This run uses the ASAP7 PDK with modified .lib files. The gates' delay, capacitance and power values were changed, so the results differ from those of the original ASAP7. The other PDK files (.lef, .gds, wire RC) are unchanged.

<file path="src/rtl/multi_debouncer.sv">
// multi_debouncer: per-channel synchroniser, stability-counter debouncer,
// press/release pulse generator and long-press detector. Channels are fully
// independent; every output comes straight from a flop.
module multi_debouncer #(
    parameter int                  CHANNELS        = 4,
    parameter int                  SYNC_STAGES     = 2,
    parameter int                  DEBOUNCE_CYCLES = 500000,
    parameter int                  HOLD_CYCLES     = 50000000,
    parameter logic [CHANNELS-1:0] INVERT          = {CHANNELS{1'b0}}
) (
    input  logic                clk,
    input  logic                reset,
    input  logic [CHANNELS-1:0] in,
    output logic [CHANNELS-1:0] out,
    output logic [CHANNELS-1:0] rise,
    output logic [CHANNELS-1:0] fall,
    output logic [CHANNELS-1:0] held,
    output logic [CHANNELS-1:0] chk
);

    localparam int DW = $clog2(DEBOUNCE_CYCLES + 1);
    // Keep the hold counter at least one bit wide so HOLD_CYCLES==0 still elaborates.
    localparam int HW = (HOLD_CYCLES > 0) ? $clog2(HOLD_CYCLES + 1) : 1;

    localparam logic [DW-1:0] STAB_LAST = DW'(DEBOUNCE_CYCLES - 1);
    localparam logic [DW-1:0] STAB_ONE  = DW'(1);
    localparam logic [HW-1:0] HOLD_MAX  = HW'(HOLD_CYCLES);
    localparam logic [HW-1:0] HOLD_ONE  = HW'(1);
    localparam logic          HOLD_EN   = (HOLD_CYCLES > 0) ? 1'b1 : 1'b0;

    logic [SYNC_STAGES-1:0] sync_r     [CHANNELS];
    logic [DW-1:0]          stab_cnt_r [CHANNELS];
    logic [DW-1:0]          stab_cnt_s [CHANNELS];
    logic [HW-1:0]          hold_cnt_r [CHANNELS];
    logic [HW-1:0]          hold_cnt_s [CHANNELS];

    logic [CHANNELS-1:0] level_s;
    logic [CHANNELS-1:0] out_r,  out_s;
    logic [CHANNELS-1:0] rise_r, rise_s;
    logic [CHANNELS-1:0] fall_r, fall_s;
    logic [CHANNELS-1:0] held_r, held_s;
    logic [CHANNELS-1:0] chk_r,  chk_s;

    // Synchronised level, flipped for active-low pins so 1 always means "pressed".
    always_comb begin
        level_s = {CHANNELS{1'b0}};
        for (int i = 0; i < CHANNELS; i++) begin
            level_s[i] = sync_r[i][SYNC_STAGES-1] ^ INVERT[i];
        end
    end

    // Stability counter: accept a new level only after DEBOUNCE_CYCLES disagreeing cycles in a row.
    always_comb begin
        stab_cnt_s = stab_cnt_r;
        out_s      = out_r;
        rise_s     = {CHANNELS{1'b0}};
        fall_s     = {CHANNELS{1'b0}};
        chk_s      = {CHANNELS{1'b0}};
        for (int i = 0; i < CHANNELS; i++) begin
            if (level_s[i] == out_r[i]) begin
                // Any agreeing cycle aborts a pending change.
                stab_cnt_s[i] = {DW{1'b0}};
                chk_s[i]      = 1'b0;
            end else if (stab_cnt_r[i] == STAB_LAST) begin
                // Terminal count: take the new level and flag the edge in the same cycle.
                out_s[i]      = level_s[i];
                stab_cnt_s[i] = {DW{1'b0}};
                chk_s[i]      = 1'b0;
                rise_s[i]     = level_s[i];
                fall_s[i]     = ~level_s[i];
            end else begin
                stab_cnt_s[i] = stab_cnt_r[i] + STAB_ONE;
                chk_s[i]      = 1'b1;
            end
        end
    end

    // Hold counter: counts cycles the accepted level has been 1, saturating; cleared as out drops.
    always_comb begin
        hold_cnt_s = hold_cnt_r;
        held_s     = {CHANNELS{1'b0}};
        for (int i = 0; i < CHANNELS; i++) begin
            if (out_r[i] && out_s[i]) begin
                if (hold_cnt_r[i] == HOLD_MAX) begin
                    hold_cnt_s[i] = hold_cnt_r[i];
                end else begin
                    hold_cnt_s[i] = hold_cnt_r[i] + HOLD_ONE;
                end
            end else begin
                hold_cnt_s[i] = {HW{1'b0}};
            end
            // Uses the next out value so held falls on the very edge out falls.
            held_s[i] = HOLD_EN & out_s[i] & (hold_cnt_s[i] == HOLD_MAX);
        end
    end

    // State registers; sync flops reset to the idle pin level so reset release is silent.
    always_ff @(posedge clk or negedge reset) begin
        if (!reset) begin
            for (int i = 0; i < CHANNELS; i++) begin
                sync_r[i]     <= {SYNC_STAGES{INVERT[i]}};
                stab_cnt_r[i] <= {DW{1'b0}};
                hold_cnt_r[i] <= {HW{1'b0}};
            end
            out_r  <= {CHANNELS{1'b0}};
            rise_r <= {CHANNELS{1'b0}};
            fall_r <= {CHANNELS{1'b0}};
            held_r <= {CHANNELS{1'b0}};
            chk_r  <= {CHANNELS{1'b0}};
        end else begin
            for (int i = 0; i < CHANNELS; i++) begin
                sync_r[i]     <= {sync_r[i][SYNC_STAGES-2:0], in[i]};
                stab_cnt_r[i] <= stab_cnt_s[i];
                hold_cnt_r[i] <= hold_cnt_s[i];
            end
            out_r  <= out_s;
            rise_r <= rise_s;
            fall_r <= fall_s;
            held_r <= held_s;
            chk_r  <= chk_s;
        end
    end

    assign out  = out_r;
    assign rise = rise_r;
    assign fall = fall_r;
    assign held = held_r;
    assign chk  = chk_r;

endmodule
</file>
<file path="config.mk">
export PLATFORM = asap7
export DESIGN_NAME = multi_debouncer
export DESIGN_NICKNAME = d
export VERILOG_FILES = /design/src/rtl/multi_debouncer.sv
export SDC_FILE = /design/constraint.sdc
export NUM_CORES = 1
export LEC_CHECK = 0
export ABC_AREA = 1
export BUFFER_PORTS_ARGS = -buffer_cell BUFx4_ASAP7_75t_R
export CELL_PAD_IN_SITES_DETAIL_PLACEMENT = 0
export CELL_PAD_IN_SITES_GLOBAL_PLACEMENT = 1
export CORE_ASPECT_RATIO = 1.75
export CORE_UTILIZATION = 45
export CORNER = TC
export CTS_CLUSTER_DIAMETER = 25
export DETAILED_ROUTE_END_ITERATION = 10
export MAX_ROUTING_LAYER = M5
export PLACE_DENSITY_LB_ADDON = 0.1
export SLEW_MARGIN = 40
export SYNTH_ARGS = -nofsm -noshare
export SYNTH_HDL_FRONTEND = slang
export SYNTH_SLANG_ARGS = --single-unit
export TC_NLDM_LIB_FILES = /design/modified/asap7sc7p5t_AO_RVT_TT_nldm_211120.lib /design/modified/asap7sc7p5t_INVBUF_RVT_TT_nldm_220122.lib /design/modified/asap7sc7p5t_OA_RVT_TT_nldm_211120.lib /design/modified/asap7sc7p5t_SIMPLE_RVT_TT_nldm_211120.lib /design/modified/asap7sc7p5t_SEQ_RVT_TT_nldm_220123.lib
</file>
<file path="constraint.sdc">
# times in ps, capacitances in fF
create_clock -name clk -period 1175 [get_ports clk]
set_clock_uncertainty 20 [all_clocks]
set_input_delay 235 -clock clk [delete_from_list [all_inputs] [get_ports clk]]
set_output_delay 235 -clock clk [all_outputs]
set_load 2 [all_outputs]
</file>
<file path="asap7_excerpts/config.mk">
# Some lines of asap7/config.mk
# A value set with ?= is a default, which the design's own settings replace.
export DONT_USE_CELLS          = *x1p*_ASAP7* *xp*_ASAP7*
export DONT_USE_CELLS          += SDF* ICG*
export IO_PLACER_H             ?= M4
export IO_PLACER_V             ?= M5
export MIN_ROUTING_LAYER       ?= M2
export MIN_CLK_ROUTING_LAYER   ?= M4
export MAX_ROUTING_LAYER       ?= M7
</file>
<file path="asap7_excerpts/tech.lef">
# Some lines of asap7/lef/asap7_tech_1x_201209.lef
LAYER M1
  TYPE ROUTING ;
  DIRECTION VERTICAL ;
  PITCH 0.036 ;
  WIDTH 0.018 ;
END M1
LAYER M2
  TYPE ROUTING ;
  DIRECTION HORIZONTAL ;
  WIDTH 0.018 ;
  PITCH 0.045 0.036 ;
END M2
LAYER M3
  TYPE ROUTING ;
  DIRECTION VERTICAL ;
  PITCH 0.036 ;
  WIDTH 0.018 ;
END M3
LAYER M4
  TYPE ROUTING ;
  DIRECTION HORIZONTAL ;
  PITCH 0.048 ;
  WIDTH 0.024 ;
END M4
LAYER M5
  TYPE ROUTING ;
  DIRECTION VERTICAL ;
  PITCH 0.048 ;
  WIDTH 0.024 ;
END M5
LAYER M6
  TYPE ROUTING ;
  DIRECTION HORIZONTAL ;
  PITCH 0.064 ;
  WIDTH 0.032 ;
END M6
LAYER M7
  TYPE ROUTING ;
  DIRECTION VERTICAL ;
  PITCH 0.064 ;
  WIDTH 0.032 ;
  TYPE ROUTING ;
  DIRECTION VERTICAL ;
END M7
# Some lines of asap7/lef/asap7sc7p5t_28_R_1x_220121a.lef
SITE asap7sc7p5t
  CLASS CORE ;
  SIZE 0.054 BY 0.270 ;
END asap7sc7p5t
</file>
<file path="asap7_excerpts/setRC.tcl">
# Some lines of asap7/setRC.tcl
# kohm/um and fF/um, for estimates until the routed wires are extracted.
set_layer_rc -layer M2 -resistance 4.62311E-02 -capacitance 1.84542E-01
set_layer_rc -layer M3 -resistance 3.63251E-02 -capacitance 1.53955E-01
set_layer_rc -layer M4 -resistance 2.03083E-02 -capacitance 1.89434E-01
set_layer_rc -layer M5 -resistance 1.93005E-02 -capacitance 1.71593E-01
set_layer_rc -layer M6 -resistance 1.18619E-02 -capacitance 1.76146E-01
set_layer_rc -layer M7 -resistance 1.25311E-02 -capacitance 1.47030E-01
set_wire_rc -signal -resistance 3.23151E-02 -capacitance 1.73323E-01
set_wire_rc -clock -resistance 5.13971E-02 -capacitance 1.44549E-01
</file>
<file path="asap7_excerpts/modified/cells.lib">
/* modified .lib: these are not the original PDK's values */
/* An excerpt, not the whole library; the values are the modified ones that the flow read. Cells:
   for some kinds of gate, the type with the most total area after synthesis (run 1). Some cells of
   the worst setup path after synthesis (run 1) are included. Some of that path's arcs have their
   delay table, with only the index points near the path's slews and loads. Further tables are
   examples, with their first few index points only. All files have the units and conditions of the
   first. Other cells, attributes and tables are omitted. */
/* /design/modified/asap7sc7p5t_AO_RVT_TT_nldm_211120.lib (modified) */
library (asap7sc7p5t_AO_RVT_TT_nldm_211120) {
  delay_model : table_lookup;
  capacitive_load_unit (1,ff);
  leakage_power_unit : "1pW";
  time_unit : "1ps";
  voltage_unit : "1V";
  nom_voltage : 0.7;
  lu_table_template (delay_template_7x7_x1) {
    variable_1 : input_net_transition;
    variable_2 : total_output_net_capacitance;
  }
  cell (AO21x1_ASAP7_75t_R) {
    area : 0.08748;
    leakage_power () {
      value : 115.266;
    }
    pin (Y) {
      direction : output;
      function : "(A1 * A2) + (B)";
      timing () {
        related_pin : "A1";
        timing_sense : positive_unate;
        timing_type : combinational;
        cell_rise (delay_template_7x7_x1) {
          index_1 ("5, 10");
          index_2 ("0.72, 1.44");
          values ( \
            "18.6796, 22.346", \
            "19.9208, 23.5854" \
          );
        }
      }
    }
    pin (A1) {
      direction : input;
      capacitance : 0.600507;
    }
    pin (A2) {
      direction : input;
      capacitance : 0.615622;
    }
    pin (B) {
      direction : input;
      capacitance : 0.616396;
    }
  }
}
/* /design/modified/asap7sc7p5t_INVBUF_RVT_TT_nldm_220122.lib (modified) */
library (asap7sc7p5t_INVBUF_RVT_TT_nldm_211120) {
  lu_table_template (delay_template_7x7_x1) {
    variable_1 : input_net_transition;
    variable_2 : total_output_net_capacitance;
  }
  power_lut_template (power_template_7x7_x1) {
    variable_1 : input_transition_time;
    variable_2 : total_output_net_capacitance;
  }
  cell (BUFx2_ASAP7_75t_R) {
    area : 0.0729;
    pin (Y) {
      direction : output;
      function : "A";
      timing () {
        related_pin : "A";
        timing_sense : positive_unate;
        timing_type : combinational;
        cell_fall (delay_template_7x7_x1) {
          index_1 ("20, 40");
          index_2 ("5.76, 11.52, 23.04");
          values ( \
            "25.6124, 33.437, 48.5251", \
            "30.9646, 38.7387, 53.7598" \
          );
        }
      }
    }
    pin (A) {
      direction : input;
      capacitance : 0.577021;
    }
  }
  cell (BUFx6f_ASAP7_75t_R) {
    area : 0.1458;
    leakage_power () {
      value : 315.139;
    }
    pin (Y) {
      direction : output;
      function : "A";
    }
    pin (A) {
      direction : input;
      capacitance : 1.2991;
    }
  }
  cell (INVx1_ASAP7_75t_R) {
    area : 0.04374;
    leakage_power () {
      value : 33.2532;
    }
    pin (Y) {
      direction : output;
      function : "!A";
      timing () {
        related_pin : "A";
        timing_sense : negative_unate;
        timing_type : combinational;
        cell_rise (delay_template_7x7_x1) {
          index_1 ("5, 10, 20, 40");
          index_2 ("0.72, 1.44");
          values ( \
            "5.94015, 8.46348", \
            "7.48145, 9.98967", \
            "9.97015, 13.131", \
            "13.4933, 17.8008" \
          );
        }
      }
      internal_power () {
        related_pin : "A";
        rise_power (power_template_7x7_x1) {
          index_1 ("5, 10, 20");
          index_2 ("0.72, 1.44");
          values ( \
            "0.170206, 0.17466", \
            "0.162732, 0.166933", \
            "0.160111, 0.162767" \
          );
        }
      }
    }
    pin (A) {
      direction : input;
      capacitance : 0.607529;
    }
  }
}
/* /design/modified/asap7sc7p5t_OA_RVT_TT_nldm_211120.lib (modified) */
library (asap7sc7p5t_OA_RVT_TT_nldm_211120) {
  lu_table_template (delay_template_7x7_x1) {
    variable_1 : input_net_transition;
    variable_2 : total_output_net_capacitance;
  }
  cell (OA31x2_ASAP7_75t_R) {
    area : 0.2187;
    pin (Y) {
      direction : output;
      function : "(A1 * B1) + (A2 * B1) + (A3 * B1)";
      timing () {
        related_pin : "A3";
        timing_sense : positive_unate;
        timing_type : combinational;
        cell_fall (delay_template_7x7_x1) {
          index_1 ("5, 10, 20");
          index_2 ("5.76, 11.52");
          values ( \
            "28.0882, 36.7101", \
            "29.1474, 37.7742", \
            "31.5549, 40.1873" \
          );
        }
      }
    }
    pin (A1) {
      direction : input;
      capacitance : 1.05811;
    }
    pin (A2) {
      direction : input;
      capacitance : 1.06358;
    }
    pin (A3) {
      direction : input;
      capacitance : 1.27637;
    }
    pin (B1) {
      direction : input;
      capacitance : 0.60216;
    }
  }
  cell (OAI21x1_ASAP7_75t_R) {
    area : 0.11664;
    leakage_power () {
      value : 131.68;
    }
    pin (Y) {
      direction : output;
      function : "(!A1 * !A2) + (!B)";
    }
    pin (A1) {
      direction : input;
      capacitance : 1.33488;
    }
    pin (A2) {
      direction : input;
      capacitance : 1.143;
    }
    pin (B) {
      direction : input;
      capacitance : 1.50083;
    }
  }
}
/* /design/modified/asap7sc7p5t_SIMPLE_RVT_TT_nldm_211120.lib (modified) */
library (asap7sc7p5t_SIMPLE_RVT_TT_nldm_211120) {
  lu_table_template (delay_template_7x7_x1) {
    variable_1 : input_net_transition;
    variable_2 : total_output_net_capacitance;
  }
  power_lut_template (power_template_7x7_x1) {
    variable_1 : input_transition_time;
    variable_2 : total_output_net_capacitance;
  }
  cell (AND3x1_ASAP7_75t_R) {
    area : 0.08748;
    leakage_power () {
      value : 78.5928;
    }
    pin (Y) {
      direction : output;
      function : "(A * B * C)";
      timing () {
        related_pin : "A";
        timing_sense : positive_unate;
        timing_type : combinational;
        cell_rise (delay_template_7x7_x1) {
          index_1 ("40, 80, 160");
          index_2 ("0.72, 1.44");
          values ( \
            "28.7723, 32.3354", \
            "34.9001, 38.4704", \
            "43.5501, 47.2483" \
          );
        }
      }
      internal_power () {
        related_pin : "C";
        rise_power (power_template_7x7_x1) {
          index_1 ("5, 10, 20");
          index_2 ("0.72, 1.44, 2.88");
          values ( \
            "0.116341, 0.121416, 0.126871", \
            "0.112515, 0.117358, 0.122845", \
            "0.106875, 0.111269, 0.113995" \
          );
        }
      }
    }
    pin (A) {
      direction : input;
      capacitance : 0.695911;
    }
    pin (B) {
      direction : input;
      capacitance : 0.652558;
    }
    pin (C) {
      direction : input;
      capacitance : 0.651702;
    }
  }
  cell (NAND2x1_ASAP7_75t_R) {
    area : 0.08748;
    leakage_power () {
      value : 80.2872;
    }
    pin (Y) {
      direction : output;
      function : "(!A) + (!B)";
    }
    pin (A) {
      direction : input;
      capacitance : 0.960478;
    }
    pin (B) {
      direction : input;
      capacitance : 0.960621;
    }
  }
  cell (NAND3x1_ASAP7_75t_R) {
    area : 0.16038;
    pin (Y) {
      direction : output;
      function : "(!A) + (!B) + (!C)";
      timing () {
        related_pin : "B";
        timing_sense : negative_unate;
        timing_type : combinational;
        cell_rise (delay_template_7x7_x1) {
          index_1 ("20, 40");
          index_2 ("0.72, 1.44");
          values ( \
            "17.015, 19.9791", \
            "22.8967, 26.6493" \
          );
        }
      }
    }
    pin (A) {
      direction : input;
      capacitance : 1.25477;
    }
    pin (B) {
      direction : input;
      capacitance : 1.22252;
    }
    pin (C) {
      direction : input;
      capacitance : 1.17176;
    }
  }
  cell (NOR2x1_ASAP7_75t_R) {
    area : 0.08748;
    leakage_power () {
      value : 91.0897;
    }
    pin (Y) {
      direction : output;
      function : "(!A * !B)";
      timing () {
        related_pin : "B";
        timing_sense : negative_unate;
        timing_type : combinational;
        cell_rise (delay_template_7x7_x1) {
          index_1 ("20, 40, 80");
          index_2 ("1.44, 2.88");
          values ( \
            "22.1553, 30.2722", \
            "28.5795, 39.0048", \
            "36.9012, 50.8211" \
          );
        }
      }
    }
    pin (A) {
      direction : input;
      capacitance : 1.20163;
    }
    pin (B) {
      direction : input;
      capacitance : 1.22062;
    }
  }
  cell (OR3x1_ASAP7_75t_R) {
    area : 0.08748;
    leakage_power () {
      value : 53.3447;
    }
    pin (Y) {
      direction : output;
      function : "(A) + (B) + (C)";
      timing () {
        related_pin : "A";
        timing_sense : positive_unate;
        timing_type : combinational;
        cell_rise (delay_template_7x7_x1) {
          index_1 ("5, 10, 20");
          index_2 ("0.72, 1.44, 2.88");
          values ( \
            "16.7639, 20.6199, 27.9477", \
            "18.8753, 22.724, 30.0633", \
            "22.4978, 26.3558, 33.7032" \
          );
        }
      }
    }
    pin (A) {
      direction : input;
      capacitance : 0.561934;
    }
    pin (B) {
      direction : input;
      capacitance : 0.525409;
    }
    pin (C) {
      direction : input;
      capacitance : 0.525681;
    }
  }
  cell (TIEHIx1_ASAP7_75t_R) {
    area : 0.04374;
    leakage_power () {
      value : 0.666393;
    }
    pin (H) {
      direction : output;
      function : "1";
    }
  }
  cell (XOR2x2_ASAP7_75t_R) {
    area : 0.16038;
    leakage_power () {
      value : 203.401;
    }
    pin (Y) {
      direction : output;
      function : "(A * !B) + (!A * B)";
      timing () {
        related_pin : "A";
        timing_sense : positive_unate;
        timing_type : combinational;
        when : "!B";
        cell_rise (delay_template_7x7_x1) {
          index_1 ("5, 10, 20");
          index_2 ("1.44, 2.88, 5.76");
          values ( \
            "21.7255, 25.41, 31.7247", \
            "22.8632, 26.5452, 32.8598", \
            "24.9727, 28.6376, 34.9302" \
          );
        }
      }
    }
    pin (A) {
      direction : input;
      capacitance : 1.11421;
    }
    pin (B) {
      direction : input;
      capacitance : 1.17616;
    }
  }
}
/* /design/modified/asap7sc7p5t_SEQ_RVT_TT_nldm_220123.lib (modified) */
library (asap7sc7p5t_SEQ_RVT_TT_nldm_220123) {
  lu_table_template (delay_template_7x7) {
    variable_1 : input_net_transition;
    variable_2 : total_output_net_capacitance;
  }
  power_lut_template (passive_power_template_7x1) {
    variable_1 : input_transition_time;
  }
  cell (DFFASRHQNx1_ASAP7_75t_R) {
    area : 0.37908;
    leakage_power () {
      value : 187.561;
    }
    pin (QN) {
      direction : output;
      function : "IQN";
      timing () {
        related_pin : "CLK";
        timing_sense : non_unate;
        timing_type : rising_edge;
        cell_fall (delay_template_7x7) {
          index_1 ("5, 10, 20");
          index_2 ("2.88, 5.76");
          values ( \
            "90.0696, 108.065", \
            "92.3868, 110.382", \
            "96.8903, 114.889" \
          );
        }
      }
    }
    pin (CLK) {
      direction : input;
      capacitance : 0.41198;
      internal_power () {
        when : "(!D * !RESETN * !SETN * !QN)";
        rise_power (passive_power_template_7x1) {
          index_1 ("5, 10");
          values ( \
            "0.336438, 0.332776" \
          );
        }
      }
    }
    pin (D) {
      direction : input;
      capacitance : 0.499894;
    }
    pin (RESETN) {
      direction : input;
      capacitance : 0.658413;
    }
    pin (SETN) {
      direction : input;
      capacitance : 0.960711;
    }
    ff (IQN,IQNN) {
      clear : "!SETN";
      clocked_on : "CLK";
      next_state : "!D";
      preset : "!RESETN";
    }
  }
}
</file>
The following results are with the modified .lib, not the original.
# The excerpt's cells in the synthesized netlist (run 1)
[synth_cell_usage] cell_type="DFFASRHQNx1" count=208 total_area_um2=78.849
[synth_cell_usage] cell_type="AND3x1" count=162 total_area_um2=14.172
[synth_cell_usage] cell_type="INVx1" count=320 total_area_um2=13.997
[synth_cell_usage] cell_type="NAND2x1" count=122 total_area_um2=10.673
[synth_cell_usage] cell_type="NAND3x1" count=49 total_area_um2=7.859
[synth_cell_usage] cell_type="XOR2x2" count=48 total_area_um2=7.698
[synth_cell_usage] cell_type="OAI21x1" count=45 total_area_um2=5.249
[synth_cell_usage] cell_type="AO21x1" count=57 total_area_um2=4.986
[synth_cell_usage] cell_type="NOR2x1" count=29 total_area_um2=2.537
[synth_cell_usage] cell_type="OR3x1" count=12 total_area_um2=1.050
[synth_cell_usage] cell_type="BUFx6f" count=4 total_area_um2=0.583
[synth_cell_usage] cell_type="BUFx2" count=7 total_area_um2=0.510
[synth_cell_usage] cell_type="OA31x2" count=1 total_area_um2=0.219
[synth_cell_usage] cell_type="TIEHIx1" count=1 total_area_um2=0.044
[synth_cell_usage] cell_type="other types (22)" count=277 total_area_um2=28.591
[synth_cell_usage] cell_type="total" count=1342 total_area_um2=177.016

# Cell delays on the worst setup path before layout (run 1)
# Ideal clock, no wire load.
[synth_path_start] kind="register to register" launch_clk_at_ps=0.0
[synth_arcs] cell_type="DFFASRHQNx1" arc="CLK->QN" edge_in_out="rise->fall" input_transition_ps=0.0 load_cap_fF=5.05 arc_delay_ps=101.3
[synth_arcs] cell_type="NOR2x1" arc="B->Y" edge_in_out="fall->rise" input_transition_ps=69.6 load_cap_fF=2.69 arc_delay_ps=46.1
[synth_arcs] cell_type="AND3x1" arc="A->Y" edge_in_out="rise->rise" input_transition_ps=58.0 load_cap_fF=0.96 arc_delay_ps=32.7
[synth_arcs] cell_type="NAND2x1" arc="B->Y" edge_in_out="rise->fall" input_transition_ps=14.8 load_cap_fF=1.27 arc_delay_ps=10.7
[synth_arcs] cell_type="OA31x2" arc="A3->Y" edge_in_out="fall->fall" input_transition_ps=12.7 load_cap_fF=7.07 arc_delay_ps=31.7
[synth_arcs] cell_type="BUFx3" arc="A->Y" edge_in_out="fall->fall" input_transition_ps=26.9 load_cap_fF=9.69 arc_delay_ps=27.7
[synth_arcs] cell_type="BUFx2" arc="A->Y" edge_in_out="fall->fall" input_transition_ps=21.0 load_cap_fF=8.24 arc_delay_ps=29.2
[synth_arcs] cell_type="NAND3x1" arc="B->Y" edge_in_out="fall->rise" input_transition_ps=25.5 load_cap_fF=1.23 arc_delay_ps=20.9
[synth_arcs] cell_type="AND2x2" arc="B->Y" edge_in_out="rise->rise" input_transition_ps=27.0 load_cap_fF=1.22 arc_delay_ps=23.6
[synth_arcs] cell_type="NAND3x1" arc="B->Y" edge_in_out="rise->fall" input_transition_ps=10.5 load_cap_fF=0.61 arc_delay_ps=9.3
[synth_arcs] cell_type="INVx1" arc="A->Y" edge_in_out="fall->rise" input_transition_ps=12.9 load_cap_fF=1.25 arc_delay_ps=10.2
[synth_arcs] cell_type="NAND3x1" arc="A->Y" edge_in_out="rise->fall" input_transition_ps=12.7 load_cap_fF=1.17 arc_delay_ps=10.1
[synth_arcs] cell_type="INVx2" arc="A->Y" edge_in_out="fall->rise" input_transition_ps=13.4 load_cap_fF=0.50 arc_delay_ps=6.1
[synth_capture] arrival_time_ps=359.7 required_ps=1130.5 setup_slack_ps=770.8

The following results are with the modified .lib, not the original.
==> flow_summary.yaml, run 1 <==
clock_network:
  holdBufCountCts: 0
  cts_setup_buffers: 0
  cts_inserted_buffers: 12
  cts.clk_slew.worst_paths_ps: 15
  cts.htree.levels: 1
  cts_sinks: 208
  clk_latency_ps: 65
  cts.repair.resized: 0
  clockBufferDepth: 3
  cts_tree: "done"
  root_buffer: "BUFx8"
routing:
  dr_total_vias: 10900
  wl_m4_um: 113
  route.m3.wl_mm: 1.703
  drcViolationCount: 0
  vias_per_cell: 6.139
  drt_iter0_drc: 215
  drt_first_pass_iters: 3
  routed_wirelength_mm: 2.974
  wl_per_cell_um: 1.675
  ant_nets: 0
  wl_m2_mm: 1.112
final_layout:
  final-seq-area_um2: 78.85
  n_fill_cell: 2154
  layout.nets: 1583
  fin_area_um2: 198.6
  synthToLayoutAreaGrowth_pct: 12.18
  n_antenna_cell: 0
  drive_above_1_share_pct: 18.76
  multi_input_area_um2: 81.23
synthesis:
  syn_avg_cell_area_um2: 0.1319
  synth_most_common_cell: "INVx1"
  ys_seq_area_share_pct: 44.54
  ys_types: 36
  syn_area_um2: 177.0
  ys.flop_type: "DFFASRHQNx1"
  yosysTopAreaCell: "DFFASRHQNx1"
  synth_common_cells: "INVx1, DFFASRHQNx1, AND3x1"
  yosys_warnings: 1
  async_reset_ff_share_pct: 100.0
  synth_top_area_share_pct: 44.54
  syn_inst: 1342
  netlist_top_cells_area: "DFFASRHQNx1, AND3x1, INVx1, NAND2x1, AND2x2"
  synth_seq_cells: 208
timing:
  worstMarginPinSlew_ps: 161.8
  rsz0062_at_grt: "false"
  slew_headroom_pct: 49.43
  fin_crit_sh_pct: 43.00
  setup_viol: 0
  finalCriticalPeriod_ps: 505.3
  finalMaxSlewViolations: 0
  fin_tns_setup_ps: 0
  hold_slack_ps: 39.64
  max_freq_ghz: 1.979
  hold_viol_final: 0
global_route:
  grt-ovfl-total: 0
  grt_pass1_vias: 10670
  grt_pass1_wl_mm: 4.962
  grt_max_degree: 96
  grtUsageTotal_pct: 10.06
placement:
  hpwl_mm: 2.220
  place.gp.congestion: 0.6233
  placed_area_um2: 193.0
  portBuffers: 25
worst_setup_path:
  crit_family: "simple AND/OR/NAND/NOR gates"
  crit_fanout: 20
  path_buf_inv: 2
  crit_chain: "INVx2 -> AND3x2 -> AND3x4 -> NAND3x2 -> OAI21x1 -> INVx1 -> NAND3x1 -> AND3x1 -> AND4x1"
  worst-setup-path-type: "register to register"
  endpoint_kind: "register"
  cp.required_ps: 1196
  start_kind: "register"
  cp.arrival_ps: 526
  slowest_delay_ps: 95
  cp_slowest_cell: "DFFASRHQNx1"
run:
  drv_cap: 0
power_and_ir_drop:
  cellPowerDensity_mw_per_mm2: 1870
  leakage_nw: 110.9
  power_w: 0.0003713
  ir_drop_v: 0.001069
min_path:
  hold_path_class: "register to register"
floorplanning:
  placeableCoreArea_um2: 387.7
  rows: 96
  die_h_um: 28.24
  start_util_pct: 45.66
  die_area_um2: 479.8
  ioPinCount: 26
  die_x_um: 16.99
status:
  status: "complete, no violations"
## state kept, by name (all words and copies together), names as in the netlist
register    count
held            4
stab_cnt_r     76
rise            4
fall            4
hold_cnt_r    104
chk             4
sync_r          4
out             4
level_s         4
## worst register-to-register path, stage delays in order (launching register included)
cell and delay (ps):
DFFASRHQNx1 95, INVx2 16, AND3x2 35, AND3x4 33
NAND3x2 18, OAI21x1 59, INVx1 93, NAND3x1 54
AND3x1 31, AND4x1 28
## area by class of cell
class                   instances  share of cell area, %
clock buffers                  16                  2.291
clock inverters                 4                 0.2203
inverters                     344                  7.783
multi-input cells             774                  40.90
flip-flops and latches        208                  39.71
well taps                     192                  2.819
tie cells                     208                  4.581
repair buffers                 29                  1.696
## final timing paths
kind | start | end | slack [ps] | cells past startpoint
max reg2reg | stab_cnt_r[0]$_DFF_PN0_ | held[3]$_DFF_PN0_ | 670 | 9
min reg2reg | sync_r[0]$_DFF_PN0_ | level_s[3]$_DFF_PN0_ | 40 | 1
min | sync_r[0]$_DFF_PN0_ | level_s[3]$_DFF_PN0_ | 40 | 1
min in group asynchronous | reset | hold_cnt_r[41]$_DFF_PN0_ | 138 | 1
max in group asynchronous | reset | hold_cnt_r[91]$_DFF_PN0_ | 843 | 3
max | stab_cnt_r[0]$_DFF_PN0_ | held[3]$_DFF_PN0_ | 670 | 9
## power by group
| group | switching, W | internal [W] |
|---|---|---|
| combinational | 0.0000121 | 0.00000501 |
| clock | 0.0000723 | 0.000131 |
| sequential | 0.00000103 | 0.000150 |
| total | 0.0000854 | 0.000286 |
## placed cells by master, fill, tap and decap left out
cell type      n
INVx4          2
OAI21x1       45
AO21x1        57
INVx2         21
OR4x1          3
AND3x2         7
INVx3          2
BUFx4         25
NOR2x1        29
XOR2x2        48
OA31x2         1
AND4x1        48
AND2x4        10
OR3x1         12
OA21x2        16
INVx1        320
AO31x2         1
NOR3x1         2
AND4x2         2
AND3x1       162
AND3x4         8
NAND3x1       49
XNOR2x2        1
NAND3x2        3
DFFASRHQNx1  208
AOI211x1       2
AND2x2       112
BUFx3          2
TIEHIx1      208
NAND2x2        9
OR2x2          4
BUFx8          4
NAND2x1      122
INVx6          3
AND5x1         5
BUFx16f       14
AOI21x1       14
NOR2x2         2
## per-stage QoR
stage / util (%) / std cells / setup slack, ps
floorplan: - / 1549 / 770.8
global placement: 49.77 / 1753 / 675.9
detailed placement: 49.77 / 1753 / 666.6
CTS: 51.05 / 1773 / 663.6
global route: 51.22 / 1775 / 648.8
finish: 51.22 / 1775 / 669.7
## kinds of logic after synthesis
kind of cell / after synthesis / synth area share [%]
xor gates and xnor gates: 49 / 4.440
and+or+nand+nor: 589 / 33.37
AOI/OAI and AO/OA: 136 / 8.080
buffers and inverters: 359 / 9.546
DFF: 208 / 44.54
other: 1 / 0.02471
## routing by layer
metal | global-route usage (%) | share of wire, %
M2 | 16.22 | 37
M3 | 18.32 | 57
M4 | 1.100 | 3.8
M5 | 1.389 | 1.5
M6 | - | 0
M7 | - | 0
(Power assumes the default switching activity.)
==> run 2, diff against run 1 <==
ABC_AREA = 0   (was 1)
clock period = 510 ps   (was 1175 ps; I/O delays follow)
The following results are with the modified .lib, not the original.
==> run 2 against run 1 <==
  * Flip-flop and latch count is the same
  * Count of clock-buffer cells in the layout stayed put
  * Combinational power is 140% higher
  * Core utilization grew 2.3 points
  * Sequential share of layout area up 2.8 points
  * Worst setup slack worse by 650 ps
  * Clock power is 110% higher
  * First-iteration DRC count decreased by 4.7%
  * Hold slack worse by 22 ps
  * Sequential power increased by 130%
  * Routed wire length shrank 0.54%
  * Highest routed layer unchanged
==> flow_summary.yaml, run 2 <==
synthesis:
  synth_seq_cells: 208
  synth_common_cells: "DFFASRHQNx1, AND3x1, INVx1"
  synth_comb_area_leader: "simple AND/OR/NAND/NOR gates"
  synth_top_area_share_pct: 50.07
  syn_inst: 1038
  synth_fa_ha_area_share_pct: 0.3333
  yosysTopAreaCell: "DFFASRHQNx1"
  ys_seq_area_share_pct: 50.07
  ys.flop_type: "DFFASRHQNx1"
  syn_area_um2: 157.5
  netlist_top_cells_area: "DFFASRHQNx1, AND3x1, NAND2x1, OR3x1, OR4x1"
  ys_types: 34
  synthSimpleGateAreaFrac_pct: 32.05
  yosys_warnings: 1
  syn_avg_cell_area_um2: 0.1517
  async_reset_ff_share_pct: 100.0
  synth-xor-area-share_pct: 6.620
  synth_compound_area_share_pct: 6.759
  synth_most_common_cell: "DFFASRHQNx1"
routing:
  drt_first_pass_iters: 3
  drcViolationCount: 0
  drt_iter0_drc: 205
  vias_per_cell: 6.685
  wl_per_cell_um: 1.922
  ant_nets: 0
  routed_wirelength_mm: 2.958
  dr_total_vias: 10290
placement:
  place.gp.congestion: 0.6372
  placed_area_um2: 180.8
  dp_slack_ps: 6.608
  hpwl_mm: 2.195
  portBuffers: 25
  dp_cells: 1519
power_and_ir_drop:
  leakage_nw: 103.6
  ir_drop_v: 0.002345
  clkPwrFrac_pct: 52.0
  p_sw_share_pct: 23.43
  p_seq_share_pct: 42.9
  comb_power_share_pct: 5.0
  cellPowerDensity_mw_per_mm2: 4376
  p_int_w: 0.0006213
  netSwitchingPower_w: 0.0001902
run:
  drv_cap: 0
floorplanning:
  ioPinCount: 26
  die_area_um2: 431.7
  placeableCoreArea_um2: 346.3
  start_util_pct: 45.48
  rows: 91
  die_x_um: 16.14
  die_h_um: 26.75
global_route:
  grtUsageTotal_pct: 10.86
  use_m2_pct: 16.47
  grt_max_degree: 92
  grt_util_m3_pct: 20.92
  grt_pass1_vias: 9892
  grt_pass1_wl_mm: 4.795
  m4_usage_pct: 0.8789
  grt-ovfl-total: 0
  top_usage_layer: "M3"
worst_setup_path:
  start_kind: "register"
  endpoint_kind: "register"
  reg2reg_from: "hold_cnt_r[82]$_DFF_PN0_"
  worst-setup-path-type: "register to register"
  rr_endpoint: "held[0]$_DFF_PN0_"
  reg2reg_slack_ps: 16
  crit_fanout: 6
  cp.arrival_ps: 515
  rr_worst_depth: 9
  cp.required_ps: 532
final_layout:
  largest_reg_flops: 104
  stdcell_count: 1539
  largest-register: "hold_cnt_r"
  final_core_util_pct: 53.55
  n_fill_cell: 1895
  fin_area_um2: 185.4
  synthToLayoutAreaGrowth_pct: 17.76
  largest_registers: "hold_cnt_r: 104 flops, stab_cnt_r: 76 flops"
  drive_above_1_share_pct: 23.58
  layout.nets: 1358
  n_antenna_cell: 0
  layout_common_cells: "DFFASRHQNx1, TIEHIx1, AND3x1, INVx1, BUFx3"
min_path:
  hold_path_depth: 1
  hold_path_class: "input pin to register"
  min-delay-start: "in[3]"
  hold_end: "sync_r[0]$_DFF_PN0_"
clock_network:
  root_buffer: "BUFx8"
  cts_sinks: 208
  clockBufferDepth: 3
  cts.htree.levels: 1
  clk_latency_ps: 64
  holdBufCountCts: 0
  cts_tree: "done"
  cts.clk_slew.worst_paths_ps: 15
  cts_inserted_buffers: 12
  cts.repair.resized: 0
timing:
  timing.final.ws_setup_ps: 16.45
  hold_slack_ps: 17.38
  slew_headroom_pct: 46.23
  worstMarginPinSlew_ps: 172.1
  finalMaxSlewViolations: 0
  setup_viol: 0
  hold_viol_final: 0
  rsz0062_at_grt: "false"
  fin_crit_sh_pct: 96.77
  finalCriticalPeriod_ps: 493.5
  max_freq_ghz: 2.026
status:
  status: "complete, no violations"
## run 2: cell count changes after synthesis, sizes merged, moves of 50 or more
cell   delta
OR4      +56
INV     -240
OR3      +60
AND2     -83
NAND2    -50
AND3     -53
## run 2: critical path: stages, from the launching register on
cell and delay (ps):
DFFASRHQNx1 82, OR5x1 64, BUFx3 21, OR5x1 76, BUFx3 26, OR4x1 54
XNOR2x2 34, AND4x1 28, AND4x1 31, AND5x2 34
## run 2: worst max-delay path by stage
stage / cells after the start / start / end
finish: 9 / hold_cnt_r[82]$_DFF_PN0_ / held[0]$_DFF_PN0_
global route: 8 / stab_cnt_r[22]$_DFF_PN0_ / stab_cnt_r[37]$_DFF_PN0_
CTS: 8 / hold_cnt_r[79]$_DFF_PN0_ / held[0]$_DFF_PN0_
detailed placement: 8 / hold_cnt_r[79]$_DFF_PN0_ / held[0]$_DFF_PN0_
global placement: 8 / hold_cnt_r[79]$_DFF_PN0_ / held[0]$_DFF_PN0_
floorplan: 8 / hold_cnt_r[78]$_DFF_PN0_ / held[0]$_DFF_PN0_
## run 2: cells by family after synthesis
kind of cell,count (synthesis)
buf+inv,131
fa+ha+maj,4
simple gates,538
xor+xnor,65
compound gates,91
other cells,1
flops,208
## run 2: power by group through the flow
stage / Sequential (W) / Combinational [W] / Clock (W)
after floorplan: 0.000358 / 0.0000215 / 0
after global placement: 0.000356 / 0.0000408 / 0
after detailed placement: 0.000356 / 0.0000409 / 0
after CTS: 0.000349 / 0.0000409 / 0.000429
after global routing: 0.000348 / 0.0000441 / 0.000442
final: 0.000348 / 0.0000410 / 0.000422
## run 2: stage by stage
step           setup TNS [ps]  total power [W]
2_1_floorplan          -48.41        0.0003793
3_3_place_gp                0        0.0003970
3_5_place_dp                0        0.0003971
4_1_cts                     0        0.0008188
5_1_grt                     0        0.0008337
6_report                    0        0.0008116
## run 2: routing by layer
metal	up-vias	wire length [um]
M3	280	1765
M4	30	108
M5	0	49
M2	5967	1035
M7	-	0
M6	0	0
M1	4011	-
## run 2: layout make-up
| type | instances | area (um2) | area share [%] |
|---|---|---|---|
| timing repair buffer | 120 | 11.04 | 5.952 |
| clock buffer | 16 | 4.024 | 2.170 |
| inverter | 104 | 4.549 | 2.453 |
| tap | 182 | 5.307 | 2.862 |
| tie | 208 | 9.098 | 4.906 |
| clock inverter | 3 | 0.4957 | 0.2673 |
| sequential | 208 | 78.85 | 42.52 |
| multi-input combinational | 698 | 72.08 | 38.87 |
## run 2: repair_timing
item,in CTS,in global routing
endpoints found under the hold margin,0,0
setup buffers,0,1
endpoints found under the setup margin,0,1
==> run 3, diff against run 2 <==
--- a/config.mk
+++ b/config.mk
@@ -10,5 +10,5 @@
 export CELL_PAD_IN_SITES_DETAIL_PLACEMENT = 0
 export CELL_PAD_IN_SITES_GLOBAL_PLACEMENT = 1
-export CORE_ASPECT_RATIO = 1.75
+export CORE_ASPECT_RATIO = 0.8
 export CORE_UTILIZATION = 45
 export CORNER = TC
==> constraint.sdc (replaced) <==
# times in ps, capacitances in fF
create_clock -name clk -period 510 [get_ports clk]
set_clock_uncertainty 20 [all_clocks]
set_input_delay 25.5 -clock clk [delete_from_list [all_inputs] [get_ports clk]]
set_output_delay 25.5 -clock clk [all_outputs]
set_load 2 [all_outputs]
The following results are with the modified .lib, not the original.
==> run 3 against run 2 <==
  * Sequential power about the same
  * Clock power increased by 22%
  * Cell count decreased by 0.32%
  * Worst setup slack got worse by 1.4 ps
  * Register-to-register slack about the same
  * Critical path type unchanged
  * Critical endpoint is now held[2]$_DFF_PN0_
  * Largest power group unchanged
==> flow_summary.yaml, run 3 (synthesis results as in run 2) <==
worst_setup_path:
  start_kind: "register"
  worst-setup-path-type: "register to register"
  cp_slowest_cell: "DFFASRHQNx1"
  path_buf_inv: 1
  crit_fanout: 7
  cp.required_ps: 539
  crit_family: "simple AND/OR/NAND/NOR gates"
  cp.arrival_ps: 524
  endpoint_kind: "register"
  slowest_delay_ps: 86
  crit_chain: "OR5x1 -> OR4x1 -> BUFx3 -> OR3x1 -> XNOR2x2 -> OR4x1 -> OR4x1 -> AOI211x1"
  cp_common_cell: "OR4x1"
routing:
  wl_per_cell_um: 1.861
  drcViolationCount: 0
  drt_iter0_drc: 250
  vias_per_cell: 6.935
  dr_total_vias: 10640
  drt_first_pass_iters: 4
  ant_nets: 0
  routed_wirelength_mm: 2.855
clock_network:
  cts_setup_buffers: 0
  cts_sinks: 208
  cts.clk_slew.worst_paths_ps: 13
  clockBufferDepth: 3
  cts_inserted_buffers: 24
  root_buffer: "BUFx4"
  holdBufCountCts: 31
  cts_tree: "done"
  clk_latency_ps: 78
  cts.htree.levels: 1
floorplanning:
  rows: 61
  die_h_um: 18.73
  ioPinCount: 26
  die_area_um2: 429.2
  placeableCoreArea_um2: 343.3
  die_x_um: 22.92
  start_util_pct: 45.87
final_layout:
  largest-register: "hold_cnt_r"
  synthToLayoutAreaGrowth_pct: 19.24
  layout_common_cells: "DFFASRHQNx1, TIEHIx1, AND3x1, INVx1, BUFx3"
  drive_above_1_share_pct: 26.56
  largest_registers: "hold_cnt_r: 104 flops, stab_cnt_r: 76 flops"
  n_antenna_cell: 0
  largest_reg_flops: 104
  fin_area_um2: 187.8
  layout.nets: 1402
global_route:
  grtUsageTotal_pct: 10.61
  grt_pass1_wl_mm: 4.711
  grt_max_degree: 69
  grt-ovfl-total: 0
  grt_pass1_vias: 9656
timing:
  max_freq_ghz: 2.020
  fin_crit_sh_pct: 97.05
  finalMaxSlewViolations: 0
  slew_headroom_pct: 53.61
  hold_viol_final: 0
  setup_viol: 0
  rsz0062_at_grt: "false"
  worstMarginPinSlew_ps: 148.4
  finalCriticalPeriod_ps: 495.0
  timing.final.ws_setup_ps: 15.04
run:
  drv_cap: 0
power_and_ir_drop:
  comb_power_share_pct: 5.1
  ir_drop_v: 0.002632
  netSwitchingPower_w: 0.0001976
  p_seq_share_pct: 38.3
  p_sw_share_pct: 21.66
  cellPowerDensity_mw_per_mm2: 4858
  leakage_nw: 106.5
  p_int_w: 0.0007145
  clkPwrFrac_pct: 56.6
placement:
  portBuffers: 25
  placed_area_um2: 179.1
  hpwl_mm: 2.028
  dp_slack_ps: 11.42
  place.gp.congestion: 0.6087
status:
  status: "complete, no violations"
min_path:
  hold_path_class: "input pin to register"
## run 3: cell types whose count changed in the layout (fill, tap and decap cells not counted), moves of 3 or more
cell,delta
BUFx2,+32
BUFx8,+23
BUFx4,+3
BUFx16f,-10
BUFx6f,+5
## run 3: worst min-delay path, delay by kind of cell
family | cells | cell delay (ps)
buffers and inverters | 7 | 97
## run 3: worst paths after layout
kind,start,to,slack [ps],cells after the start
min reg2reg,sync_r[0]$_DFF_PN0_,level_s[3]$_DFF_PN0_,37,1
min,in[3],sync_r[0]$_DFF_PN0_,7,7
max in group asynchronous,reset,hold_cnt_r[99]$_DFF_PN0_,393,9
max,hold_cnt_r[29]$_DFF_PN0_,held[2]$_DFF_PN0_,15,8
max reg2reg,hold_cnt_r[29]$_DFF_PN0_,held[2]$_DFF_PN0_,15,8
min in group asynchronous,reset,hold_cnt_r[103]$_DFF_PN0_,9,8
## run 3: per-layer routing
metal  track usage, %  wire, um  up-vias  part of all wire [%]
M2              21.59      1289     6080                    45
M3              15.38      1329      390                    47
M6                  -         0        0                     0
M5              1.446        71        0                   2.5
M1                  -         -     4110                     -
M7                  -         0        -                     0
M4              1.542       166       58                   5.8
## run 3: power by group through the flow
stage / logic (W) / registers, W / clock network [W]
2_1_floorplan: 0.0000215 / 0.000358 / 0
3_3_place_gp: 0.0000404 / 0.000356 / 0
3_5_place_dp: 0.0000405 / 0.000356 / 0
4_1_cts: 0.0000467 / 0.000349 / 0.000524
5_1_grt: 0.0000504 / 0.000349 / 0.000540
6_report: 0.0000469 / 0.000349 / 0.000516
## run 3: final cells by class
cell class              count  area (um2)
clock buffers              39       6.065
flip-flops and latches    208       78.85
repair buffers            152       13.36
multi-input cells         698       72.08
clock inverters             3      0.2187
fillers                  1896       155.5
inverters                 104       4.549
tie cells                 208       9.098
well taps                 122       3.558
## run 3: stage by stage
stage / total power [W] / instances / setup TNS (ps) / hold WS (ps) / utilization [%]
after floorplan: 0.0003793 / 1245 / -48.41 / -22.86 / -
after global placement: 0.0003966 / 1460 / 0 / 10.27 / 52.16
after detailed placement: 0.0003967 / 1460 / 0 / 10.25 / 52.16
after CTS: 0.0009195 / 1533 / 0 / 0.2886 / 54.68
after global routing: 0.0009391 / 1534 / 0 / 0.5831 / 54.70
final: 0.0009122 / 1534 / 0 / 7.077 / 54.70
